<file path="src/rtl/sd_hc_regs_pkg.sv">
// sd_hc_regs_pkg: word addresses, access types and default constants for the SD host register file
package sd_hc_regs_pkg;
  typedef enum logic [2:0] {RW, RO, W1C, WO, RSVD} acc_t;
  localparam int ADDR_SDMA = 0, ADDR_BLK = 1, ADDR_ARG = 2, ADDR_CMD = 3, ADDR_RESP0 = 4, ADDR_RESP3 = 7;
  localparam int ADDR_BUFDATA = 8, ADDR_PSTATE = 9, ADDR_HOSTCTL = 10, ADDR_CLKCTL = 11, ADDR_INTSTAT = 12;
  localparam int ADDR_INTEN = 13, ADDR_INTSIG = 14, ADDR_ACMD12 = 15, ADDR_CAPS = 16, ADDR_FORCE = 20;
  localparam int ADDR_VERSION = 25;
  localparam logic [31:0] CAPS_DEFAULT = 32'h0000_0000;
  localparam logic [15:0] HC_VERSION_DEFAULT = 16'h0002;
  function automatic acc_t acc_type(input int a);
    case (a)
      0, 1, 2, 3, 8, 10, 11, 13, 14, 22, 23: acc_type = RW;
      4, 5, 6, 7, 9, 15, 16, 17, 18, 19, 25: acc_type = RO;
      12: acc_type = W1C;
      20: acc_type = WO;
      default: acc_type = RSVD;
    endcase
  endfunction
endpackage

</file>
<file path="src/rtl/sd_int_status.sv">
// sd_int_status: one half of the interrupt status (enable-gated set, W1C clear, set wins) and its irq contribution
module sd_int_status #(
  parameter int W = 16
) (
  input  logic         clk,
  input  logic         reset,
  input  logic         clr,
  input  logic [W-1:0] set,
  input  logic [W-1:0] en,
  input  logic [W-1:0] w1c,
  input  logic [W-1:0] ie,
  output logic [W-1:0] status,
  output logic         pend
);
  always_ff @(posedge clk)
    status <= (reset || clr) ? '0 : (status & ~w1c) | (set & en);
  assign pend = |(status & ie);
endmodule

</file>
<file path="src/rtl/sd_host_regfile_v2.sv">
// sd_host_regfile_v2: SD host controller register file with req/ack CPU port, status merging and interrupt
module sd_host_regfile_v2
  import sd_hc_regs_pkg::*;
#(
  parameter int DATA_WIDTH = 32,
  parameter int ADDR_WIDTH = 5,
  parameter int NUM_REGS = 28,
  parameter int SRST_CYCLES = 4,
  parameter logic [31:0] CAPS_VALUE = CAPS_DEFAULT,
  parameter logic [15:0] HC_VERSION = HC_VERSION_DEFAULT
) (
  input  logic                    clk,
  input  logic                    reset,
  input  logic                    req,
  input  logic                    rw,
  input  logic [ADDR_WIDTH-1:0]   addr,
  input  logic [DATA_WIDTH-1:0]   data_in,
  input  logic [DATA_WIDTH/8-1:0] byte_en,
  output logic [DATA_WIDTH-1:0]   data_out,
  output logic                    ack,
  output logic                    err,
  input  logic                    hw_resp_we,
  input  logic [127:0]            hw_resp_data,
  input  logic [31:0]             hw_present_state,
  input  logic [15:0]             hw_nint_set,
  input  logic [15:0]             hw_eint_set,
  input  logic [15:0]             hw_acmd12_err,
  output logic [31:0]             cmd_argument,
  output logic [15:0]             transfer_mode,
  output logic [15:0]             command,
  output logic [15:0]             block_size,
  output logic [15:0]             block_count,
  output logic [31:0]             host_control,
  output logic [15:0]             clock_control,
  output logic [7:0]              timeout_control,
  output logic                    cmd_start,
  output logic                    srst_all,
  output logic                    srst_cmd,
  output logic                    srst_dat,
  output logic                    irq
);
  localparam int NW = 2**ADDR_WIDTH;
  localparam int CW = $clog2(SRST_CYCLES + 1);
  typedef enum logic {IDLE, ACK} state_t;
  state_t state_q, state_d;
  logic [31:0] regs [NW];
  logic [2:0] srst_q, srst_new;
  logic [CW-1:0] cnt_q;
  logic [15:0] nint, eint, force_v;
  logic nint_pend, eint_pend, accept, bad, wr, sra;
  logic [31:0] bmask, w1c, rd;
  int a;
  acc_t acc;
  always_comb begin
    accept = state_q == IDLE && req;
    state_d = accept ? ACK : IDLE;
    a = int'(addr);
    acc = acc_type(a);
    bad = a >= NUM_REGS || acc == RSVD;
    wr = accept && !rw && !bad;
    bmask = {{8{byte_en[3]}}, {8{byte_en[2]}}, {8{byte_en[1]}}, {8{byte_en[0]}}};
    w1c = (wr && a == ADDR_INTSTAT) ? data_in & bmask : '0;
    force_v = (wr && a == ADDR_FORCE) ? data_in[31:16] & bmask[31:16] : '0;
    srst_new = (wr && a == ADDR_CLKCTL) ? data_in[26:24] & {3{byte_en[3]}} : '0;
    sra = srst_new[0];
    rd = bad ? '0 :
         a == ADDR_PSTATE ? hw_present_state :
         a == ADDR_CLKCTL ? {5'b0, srst_q, regs[ADDR_CLKCTL][23:0]} :
         a == ADDR_INTSTAT ? {eint, nint[15] | (|eint), nint[14:0]} :
         a == ADDR_ACMD12 ? {16'b0, hw_acmd12_err} :
         a == ADDR_CAPS ? CAPS_VALUE :
         a == ADDR_VERSION ? {HC_VERSION, 15'b0, irq} :
         regs[addr];
  end
  always_ff @(posedge clk) begin
    if (reset) begin
      state_q <= IDLE;
      data_out <= '0;
      err <= 1'b0;
      cmd_start <= 1'b0;
      irq <= 1'b0;
      srst_q <= '0;
      cnt_q <= '0;
      for (int i = 0; i < NW; i++) regs[i] <= '0;
    end else begin
      state_q <= state_d;
      if (accept && rw) data_out <= rd;
      err <= accept && bad;
      cmd_start <= wr && a == ADDR_CMD && byte_en[3];
      irq <= nint_pend | eint_pend | (regs[ADDR_INTSIG][15] & (|eint));
      if (|srst_new) begin
        srst_q <= srst_q | srst_new;
        cnt_q <= CW'(SRST_CYCLES);
      end else if (cnt_q != '0) begin
        cnt_q <= cnt_q - CW'(1);
        if (cnt_q == CW'(1)) srst_q <= '0;
      end
      // response load beats the software reset clear, which beats CPU writes
      for (int i = 0; i < NW; i++)
        if (hw_resp_we && i >= ADDR_RESP0 && i <= ADDR_RESP3) regs[i] <= hw_resp_data[32*(i%4) +: 32];
        else if (sra && i != ADDR_CLKCTL) regs[i] <= '0;
        else if (wr && a == i && acc == RW)
          regs[i] <= (regs[i] & ~(i == ADDR_CLKCTL ? bmask & 32'h00FF_FFFF : bmask)) |
                     (data_in & (i == ADDR_CLKCTL ? bmask & 32'h00FF_FFFF : bmask));
    end
  end
  assign ack = state_q == ACK;
  sd_int_status #(.W(16)) u_nint (
    .clk(clk), .reset(reset), .clr(sra), .set(hw_nint_set), .en({1'b0, regs[ADDR_INTEN][14:0]}),
    .w1c(w1c[15:0]), .ie(regs[ADDR_INTSIG][15:0]), .status(nint), .pend(nint_pend)
  );
  sd_int_status #(.W(16)) u_eint (
    .clk(clk), .reset(reset), .clr(sra), .set(hw_eint_set | force_v), .en(regs[ADDR_INTEN][31:16]),
    .w1c(w1c[31:16]), .ie(regs[ADDR_INTSIG][31:16]), .status(eint), .pend(eint_pend)
  );
  assign cmd_argument = regs[ADDR_ARG];
  assign transfer_mode = regs[ADDR_CMD][15:0];
  assign command = regs[ADDR_CMD][31:16];
  assign block_size = regs[ADDR_BLK][15:0];
  assign block_count = regs[ADDR_BLK][31:16];
  assign host_control = regs[ADDR_HOSTCTL];
  assign clock_control = regs[ADDR_CLKCTL][15:0];
  assign timeout_control = regs[ADDR_CLKCTL][23:16];
  assign srst_all = srst_q[0];
  assign srst_cmd = srst_q[1];
  assign srst_dat = srst_q[2];
endmodule

</file>
<file path="config.mk">
export PLATFORM = asap7
export DESIGN_NAME = sd_host_regfile_v2
export DESIGN_NICKNAME = d
export VERILOG_FILES = /design/src/rtl/sd_hc_regs_pkg.sv /design/src/rtl/sd_int_status.sv /design/src/rtl/sd_host_regfile_v2.sv
export SDC_FILE = /design/constraint.sdc
export NUM_CORES = 1
export LEC_CHECK = 0
export ABC_AREA = 0
export CAP_MARGIN = 20
export CORE_UTILIZATION = 50
export CORNER = BC
export DETAILED_ROUTE_END_ITERATION = 8
export DONT_BUFFER_PORTS = 1
export HOLD_SLACK_MARGIN = 5.0
export PLACE_DENSITY = 0.71
export SKIP_LAST_GASP = 1
export SYNTH_ARGS = -nofsm -noshare
export SYNTH_HDL_FRONTEND = slang
export SYNTH_HIERARCHICAL = 1
export SYNTH_MINIMUM_KEEP_SIZE = 0
export SYNTH_SLANG_ARGS = --single-unit
</file>
<file path="constraint.sdc">
# times in ps, capacitances in fF
create_clock -name clk -period 520 [get_ports clk]
set_clock_uncertainty 5 [all_clocks]
set_input_delay 104 -clock clk [delete_from_list [all_inputs] [get_ports clk]]
set_output_delay 104 -clock clk [all_outputs]
set_load 1 [all_outputs]
</file>
; Word level (Yosys, flattened, before mapping)
; Memories as Yosys holds them, arrays and structs flattened.
; Cells that the tools add are included.
[classes]
n_addsub = 1
order_cmp = 1
n_eq_ne = 33
muxes = 225
bitwise_logic = 154
reduce_logical = 85
[ops]
columns = op, count
row1 = 32-bit two-way mux, 75
row2 = 32-bit AND, 33
row3 = 32-bit OR, 32
row4 = 1-bit two-way mux, 143
row5 = 16-bit AND, 6
row6 = "5-bit equality test, second input constant", 16
row7 = 1-bit logical AND, 70
row8 = 1-bit OR, 70
row9 = 16-bit OR, 3
row10 = 16-bit OR reduction, 3
row11 = "5-bit by 4-bit equality test with 1-bit output, second input constant", 8
row12 = 32-bit by 24-bit AND with 32-bit output, 1
row13 = 32-bit logical NOT, 1
row14 = 16-bit inverter, 2
row15 = 24-bit inverter with 32-bit output, 1
row16 = 32-bit inverter, 1
row17 = "5-bit by 3-bit equality test with 1-bit output, second input constant", 4
row18 = 3-bit two-way mux, 6
row19 = 16-bit by 15-bit AND with 16-bit output, 1
row20 = 16-bit two-way mux, 1
row21 = "5-bit by 2-bit equality test with 1-bit output, second input constant", 2
row22 = "5-bit by 1-bit equality test with 1-bit output, second input constant", 1
row23 = "5-bit greater-or-equal comparator, second input constant", 1
row24 = 2-bit nonzero test, 2
row25 = 14 further kinds, 16
[totals]
reg_bits = 74
ram_bits = 1024
romBits = 96
wordCells = 511
n_memories = 2
[memory_table]
columns = memory, depth, word_bits, read_ports, rd_clocked_by_memory_dff, write_ports, line
row1 = regs, 32, 32, 33, 0, 32, sd_host_regfile_v2.sv:46  ; logic [31:0] regs [NW];
row2 = (name not given), 32, 3, 1, 0, 0, sd_hc_regs_pkg.sv:11  ; case (a)

; Depth between registers and ports, before layout
; Gate-level depths: netlist of the first run.
; An unclocked memory read counts as a cell.
[depth]
ltp_word = 13
depth_mapped = 12
ltp_nobuf = 8

; By module
; Netlist of the first run, hierarchy kept.
[modules_own_cells]
columns = mod, instances, cells_each, area_per_inst_um2, seq_area_each_um2
row1 = sd_host_regfile_v2, 1, 2867, 365.666, 149.882
row2 = sd_int_status, 2, 92, 11.154, 4.666

; Least setup slack after synthesis of the first run
; No wires, ideal clock.
[synth_timing]
kind = input to register
from = in addr[0]
to = reg u_eint.status[5]
t_arrival_ps = 291.8
t_required_ps = 500.0
slack_ps = 208.2
stages = 10
cell_sequence = BUFx6f > AND2x2 > AND2x2 > OAI21x1 > AND2x2 > AND4x2 > BUFx3 > AO21x1 > AO22x1 > AND2x2
[synth_via]
elab_chain_cells = 10
word_cells_on_any_way = 21
cone_classes = order compare: 1 / eq/ne: 4 / mux: 3 / bitwise: 5 / reduce/logical: 7 / memory: 1
[synth_lines]
columns = element, line
row1 = start: declaration, sd_host_regfile_v2.sv:16  ; input logic [ADDR_WIDTH-1:0] addr,
row2 = memory 32 x 3 bit, --
row3 = 3-bit equality test, sd_host_regfile_v2.sv:59  ; bad = a >= NUM_REGS || acc == RSVD;
row4 = 1-bit logical OR, sd_host_regfile_v2.sv:59
row5 = 1-bit logical NOT, sd_host_regfile_v2.sv:60  ; wr = accept && !rw && !bad;
row6 = 1-bit logical AND, sd_host_regfile_v2.sv:60
row7 = 1-bit logical AND (on tied branches), "sd_host_regfile_v2.sv:63, sd_host_regfile_v2.sv:62"
row8 = 16-bit two-way mux or 32-bit two-way mux (tied branches), "sd_host_regfile_v2.sv:63, sd_host_regfile_v2.sv:62"
row9 = 16-bit OR or 16-bit inverter (tied branches), "sd_host_regfile_v2.sv:113, sd_int_status.sv:16"
row10 = 16-bit AND, sd_int_status.sv:16  ; status <= (reset || clr) ? '0 : (status & ~w1c) | (set & en);
row11 = 16-bit OR, sd_int_status.sv:16
row12 = end signal: assignment, sd_int_status.sv:16
row13 = end: declaration, sd_int_status.sv:12  ; output logic [W-1:0] status,
; Parallel ways exist; a longest one is shown, timed or not.
; A chain may end at the register's enable or synchronous reset.

==> results of run 1 <==
==> cell usage in the layout (no fill, tap or decap), types with 11 or more instances in the layout <==
master    count
AO32x1      270
INVx2        21
OR3x1        45
OA211x2     209
INVx3        11
BUFx16f      27
DFFHQNx1    546
AO221x1      19
NAND2x1     208
AO22x1       50
AO222x2      22
AND3x1       60
AO21x1      186
AND4x1       14
OAI21x1      21
OAI22x1     176
NOR2x1      108
AND2x2      110
OR4x1        27
INVx1       543
OA21x2       62
OR2x2        22
==> worst reg2reg max path, stage by stage (launching register included) <==
cell and delay (ps):
DFFHQNx1 48, AND2x4 20, AND3x1 42, AO21x2 56, NOR2x2 51, BUFx6f 34, AO32x1 96
==> logic make-up (layout without fill, tap and decap cells) <==
| logic type | count (synthesis) | count (layout) | share of synthesized area |
|---|---|---|---|
| AO/OA/AOI/OAI | 1049 | 1049 | 0.3220 |
| buffers and inverters | 836 | 635 | 0.1236 |
| AND/OR/NAND/NOR | 619 | 620 | 0.1440 |
| flip-flops | 546 | 546 | 0.4104 |
| other | 1 | 1 | 0.0001127 |
==> through the flow <==
stage / cell area, um2 / hold WS, ps
5_1_grt: 387.9 / 9.242
4_1_cts: 386.6 / 11.65
6_report: 387.9 / 12.12
3_3_place_gp: 373.8 / 30.30
2_1_floorplan: 388.0 / 29.47
3_5_place_dp: 373.8 / 30.36
==> routing by layer <==
layer / vias to the layer above / GRT usage / part of all wire
M1: 10280 / - / -
M2: 15930 / 0.3400 / 0.32
M3: 3171 / 0.2814 / 0.43
M4: 444 / 0.09833 / 0.20
M5: 18 / 0.04392 / 0.049
M6: 4 / 0 / 0.00091
M7: - / 0 / 0.00041
==> where the power goes <==
part	internal (mW)	leakage (nW)	switching (mW)
registers	1.61	89.7	0.0134
clock network	0.618	12.0	0.600
logic	0.104	139	0.165
==> worst min path at each step <==
stage                          startpoint                         end  cells after the start
5_1_grt                             reset   data_out[18]$_SDFFE_PP0P_                      1
2_1_floorplan  regs[23][16]$_SDFFCE_PP0P_  regs[23][16]$_SDFFCE_PP0P_                      1
6_report                            reset   data_out[18]$_SDFFE_PP0P_                      1
3_5_place_dp    regs[2][25]$_SDFFCE_PN0P_   regs[2][25]$_SDFFCE_PN0P_                      1
3_3_place_gp   regs[10][17]$_SDFFCE_PN0P_  regs[10][17]$_SDFFCE_PN0P_                      1
4_1_cts                             reset   data_out[22]$_SDFFE_PP0P_                      1
==> repair_timing <==
action	4_1_cts	5_1_grt
endpoints found under the hold margin	0	0
setup endpoints to repair	0	139
gates resized for setup	0	2
==> state kept, by name, indices dropped and copies added, names as in the netlist <==
signal         flops
irq                1
cnt_q              3
u_nint/status     16
ack                1
regs             472
u_eint/status     16
err                1
cmd_start          1
data_out          32
srst_q             3
==> cell type report <==
cell class              instances  area (um2)
inverters                     568       25.30
well taps                     256       7.465
multi-input cells            1669       181.0
tie cells                       1     0.04374
repair buffers                 13       2.202
clock inverters                13       1.720
flip-flops and latches        546       159.2
fillers                      3862       378.0
clock buffers                  41       11.01
==> flow_metrics.py, run 1 <==
metrics = {
    "cts": {
        "clk_latency_ps": 81,
        "cts_root_buf": "BUFx8",
        "cts.htree.levels": 1,
        "cts_sinks": 546,
        "clkTransAtPathRegs_ps": 14,
        "holdBufCountCts": 0,
        "postCtsSetupBuffers": 0,
        "numCtsBuffers": 29,
        "cts_tree": "done",
        "clock_path_buffers": 3,
    },
    "place": {
        "place_ws_ps": 22.30,
        "place.gp.congestion": 0.6425,
        "post-place-cells": 3049,
        "portBuffers": 0,
        "hpwl_mm": 8.977,
    },
    "floorplanning": {
        "io_pins": 445,
        "start_util": 0.5066,
        "dieWidth_um": 29.86,
        "core_area_um2": 765.9,
        "rows": 102,
        "fp.dieH_um": 29.86,
        "die_area_um2": 891.3,
    },
    "grt": {
        "grt_max_degree": 315,
        "grt_pass1_wl_mm": 16.68,
        "grt_pass1_vias": 24930,
        "grt-ovfl-total": 0,
        "grt_usage": 0.1543,
    },
    "timing": {
        "relSlewSlack": 0.1913,
        "setup_viol": 0,
        "fmax_ghz": 1.976,
        "min_period_ps": 506.1,
        "finalWorstSetupSlack_ps": 13.88,
        "hold_viol_final": 0,
        "worst_pin_slew_ps": 258.8,
        "finalMaxSlewViolations": 0,
        "rsz0062_at_grt": "no",
        "setup_tns_ps": 0,
        "post-route-period-util": 0.9733,
    },
    "synth": {
        "synth_area_per_cell_um2": 0.1272,
        "netlist_top_cells_area": "DFFHQNx1 (41%), AO32x1 (8.1%), OAI22x1 (6.6%)",
        "yosysTopAreaCell": "DFFHQNx1",
        "ys_types": 47,
        "ys.warnings.count": 34,
        "ys.flop_type": "DFFHQNx1",
        "syn_area_um2": 388.0,
        "synth_top_area_frac": 0.4104,
        "synth_commonest_cells": "DFFHQNx1 (546), INVx1 (544), AO32x1 (270)",
        "async_flop_share": 0,
        "yosysMostFrequentCell": "DFFHQNx1",
        "synth_fp_nets": 3305,
        "yosysSeqAreaShare": 0.4104,
        "synth-seq-cells": 546,
        "syn_inst": 3051,
    },
    "finish": {
        "area_growth_pct": -0.01134,
        "drive_gt1_frac": 0.1922,
        "final_cells": 3107,
        "nets": 3082,
        "n_antenna_cell": 0,
        "final_core_util": 0.5065,
    },
    "setup_path": {
        "critPathMaxStageDelay_ps": 51,
        "criticalPathCategory": "in2reg",
        "cp-startpoint": "addr[0]",
        "cp_top_family": "buffers and inverters",
        "worstReg2RegEnd": "regs[6][29]$_SDFFCE_PN0P_",
        "end_kind": "flop",
        "worst_path_max_delay_cell": "AO21x2",
        "ff2ff_path_depth": 6,
        "cp.required_ps": 587,
        "crit_top_cell": "BUFx24",
        "path_depth": 8,
        "reg2reg_from": "ack$_SDFF_PP0_",
        "crit_path_cell_trace": "BUFx24, BUFx24, AND2x4, AND4x1, AO21x2, NOR2x2, BUFx6f, AO32x1",
        "start_kind": "primary input",
        "rrSetupSlack_ps": 163,
        "crit_end": "regs[6][29]$_SDFFCE_PN0P_",
        "arrival_ps": 573,
        "cp_num_buf_inv": 3,
        "worst-path-max-fanout": 130,
    },
    "worst_hold_path": {
        "hold_class": "in2reg",
    },
    "pwr": {
        "powerDensity_nw_per_um2": 8016,
        "leakage_nw": 240.5,
        "finalPower_mw": 3.110,
        "max-vdd-ir-drop_mv": 3.386,
    },
    "status": {
        "status": "finished, final reports clean",
    },
    "route": {
        "routedWlPerCell_um": 3.884,
        "routed-wl-m3_mm": 5.187,
        "first_iter_violations": 1136,
        "m4WireLength_mm": 2.465,
        "drcViolationCount": 0,
        "wl_mm": 12.07,
        "viasPerCell": 9.606,
        "first_pass_iters": 4,
        "postRouteAntennaNets": 0,
        "wl_m2_mm": 3.810,
        "vias": 29850,
    },
    "run": {
        "max_cap_viol_count": 0,
    },
}
Power figures use the tool's default switching activity.
==> run 2: changes to the inputs <==
--- a/config.mk
+++ b/config.mk
@@ -12,7 +12,7 @@
 export DETAILED_ROUTE_END_ITERATION = 8
 export DONT_BUFFER_PORTS = 1
 export HOLD_SLACK_MARGIN = 5.0
-export PLACE_DENSITY = 0.71
+export PLACE_DENSITY = 0.73
 export SKIP_LAST_GASP = 1
 export SYNTH_ARGS = -nofsm -noshare
 export SYNTH_HDL_FRONTEND = slang
==> constraint.sdc (replaced) <==
# times in ps, capacitances in fF
create_clock -name clk -period 410 [get_ports clk]
set_clock_uncertainty 5 [all_clocks]
set_input_delay 82 -clock clk [delete_from_list [all_inputs] [get_ports clk]]
set_output_delay 82 -clock clk [all_outputs]
set_load 1 [all_outputs]
==> flow_metrics.py, run 2 (synthesized netlist as in run 1, its figures left out) <==
metrics = {
    "timing": {
        "min_period_ps": 435.7,
        "relSlewSlack": 0.1016,
        "hold_viol_final": 0,
        "setup_tns_ps": -119.4,
        "hold_ws_ps": 8.082,
        "finalMaxSlewViolations": 0,
        "setup_viol": 9,
        "rsz0062_at_grt": "no",
        "finalWorstSetupSlack_ps": -25.73,
        "worst_pin_slew_ps": 287.5,
        "post-route-period-util": 1.063,
        "fmax_ghz": 2.295,
    },
    "setup_path": {
        "start_kind": "primary input",
        "cp_num_buf_inv": 2,
        "critPathMaxStageDelay_ps": 66,
        "cp_top_family": "compound AO/OA/AOI/OAI gates",
        "crit_top_cell": "OA211x2",
        "crit_end": "data_out[3]$_SDFFE_PP0P_",
        "crit_path_cell_trace": "BUFx24, BUFx24, OA211x2, OR3x1, OA211x2, AO221x1, OA211x2",
        "path_depth": 7,
        "cp.required_ps": 477,
        "criticalPathCategory": "in2reg",
        "worstReg2RegEnd": "regs[5][25]$_SDFFCE_PN0P_",
        "cp-startpoint": "addr[0]",
        "reg2reg_from": "ack$_SDFF_PP0_",
        "rrSetupSlack_ps": 71,
        "ff2ff_path_depth": 7,
        "arrival_ps": 503,
        "worst-path-max-fanout": 149,
        "worst_path_max_delay_cell": "OA211x2",
        "end_kind": "flop",
    },
    "finish": {
        "regMostFlops": "regs",
        "final_core_util": 0.5334,
        "final_cells": 3371,
        "largestRegisters": "regs (472), data_out (32)",
        "area_growth_pct": 5.302,
        "drive_gt1_frac": 0.2610,
        "nets": 3347,
        "final_common_cell": "DFFHQNx1",
        "layout_common_cells": "DFFHQNx1 (546), INVx1 (543), AO32x1 (270)",
        "largest_reg_flops": 472,
        "fin_area_um2": 408.5,
        "n_antenna_cell": 0,
    },
    "place": {
        "placed_area_um2": 376.1,
        "post-place-cells": 3070,
        "place.gp.congestion": 0.6373,
        "portBuffers": 0,
        "hpwl_mm": 9.227,
        "place_ws_ps": 60.56,
    },
    "cts": {
        "numCtsBuffers": 28,
        "clkTransAtPathRegs_ps": 17,
        "cts_root_buf": "BUFx8",
        "cts_tree": "done",
        "cts_sinks": 546,
        "cts.htree.levels": 1,
        "clk_latency_ps": 80,
        "clock_path_buffers": 3,
        "postCtsSetupBuffers": 0,
    },
    "route": {
        "wl_mm": 12.99,
        "vias": 31810,
        "routed-wl-m3_mm": 5.602,
        "m4WireLength_mm": 2.711,
        "first_iter_violations": 1162,
        "wl_m2_mm": 3.948,
        "drcViolationCount": 0,
        "viasPerCell": 9.435,
        "first_pass_iters": 7,
        "routedWlPerCell_um": 3.853,
        "postRouteAntennaNets": 0,
    },
    "grt": {
        "grt_usage": 0.1649,
        "grt_max_degree": 226,
        "grt_pass1_vias": 26710,
        "grt_pass1_wl_mm": 17.81,
        "grt-ovfl-total": 0,
    },
    "floorplanning": {
        "io_pins": 445,
        "die_area_um2": 891.3,
        "fp.dieH_um": 29.86,
        "core_area_um2": 765.9,
        "dieWidth_um": 29.86,
        "start_util": 0.5066,
        "rows": 102,
    },
    "pwr": {
        "leakage_nw": 254.6,
        "powerDensity_nw_per_um2": 10000,
        "p_clk_frac": 0.396,
        "power.switching_mw": 1.005,
        "power_frac_seq": 0.504,
        "max-vdd-ir-drop_mv": 4.630,
        "swShare": 0.2459,
        "intPower_mw": 3.082,
        "p_comb_frac": 0.100,
        "finalPower_mw": 4.087,
    },
    "worst_hold_path": {
        "hold_class": "in2reg",
        "hp-start": "hw_nint_set[7]",
    },
    "run": {
        "max_cap_viol_count": 0,
    },
    "status": {
        "violations": "negative setup slack",
        "status": "finished with violations",
    },
}
==> run 2: cell types whose count changed in the layout (fill, tap and decap cells not counted), moves of 2 or more <==
cell	delta
CKINVDCx5p33	+2
BUFx3	+20
BUFx12	+2
INVx3	-4
BUFx24	+2
BUFx2	+245
==> run 2: worst min-delay path by stage <==
stage	to	depth (start not counted)
floorplan	regs[23][16]$_SDFFCE_PP0P_	1
global placement	regs[10][17]$_SDFFCE_PN0P_	1
detailed placement	regs[10][16]$_SDFFCE_PN0P_	1
CTS	regs[7][11]$_SDFFCE_PN0P_	1
global route	u_nint/status[14]$_SDFF_PP0_	2
finish	u_nint/status[7]$_SDFF_PP0_	2
==> run 2: power by group through the flow <==
stage / sequential (mW) / clock (mW) / combinational, mW
floorplan: 2.13 / 0 / 0.344
global placement: 2.13 / 0 / 0.326
detailed placement: 2.13 / 0 / 0.328
CTS: 2.06 / 1.61 / 0.390
global route: 2.06 / 1.66 / 0.417
finish: 2.06 / 1.62 / 0.410
==> run 2: layout make-up <==
type                            instances  area [um2]
Fill cell                            3616       357.3
Multi-Input combinational cell       1668       180.8
Sequential cell                       546       159.2
Inverter                              568       25.30
Timing Repair Buffer                  280       22.00
Clock buffer                           44       12.32
Tap cell                              256       7.465
Clock inverter                          8       1.371
Tie cell                                1     0.04374
==> run 2: routing by layer <==
layer  share of wire  global-route usage
M2              0.30              0.3580
M6            0.0016            0.001869
M3              0.43              0.3035
M7           0.00069            0.001058
M5             0.054             0.05177
M4              0.21              0.1010
==> run 2: what timing repair did <==
| item | in CTS | in global routing |
|---|---|---|
| hold buffers | 236 | 11 |
| hold endpoints to repair | 232 | 14 |
| resized for setup | 0 | 0 |
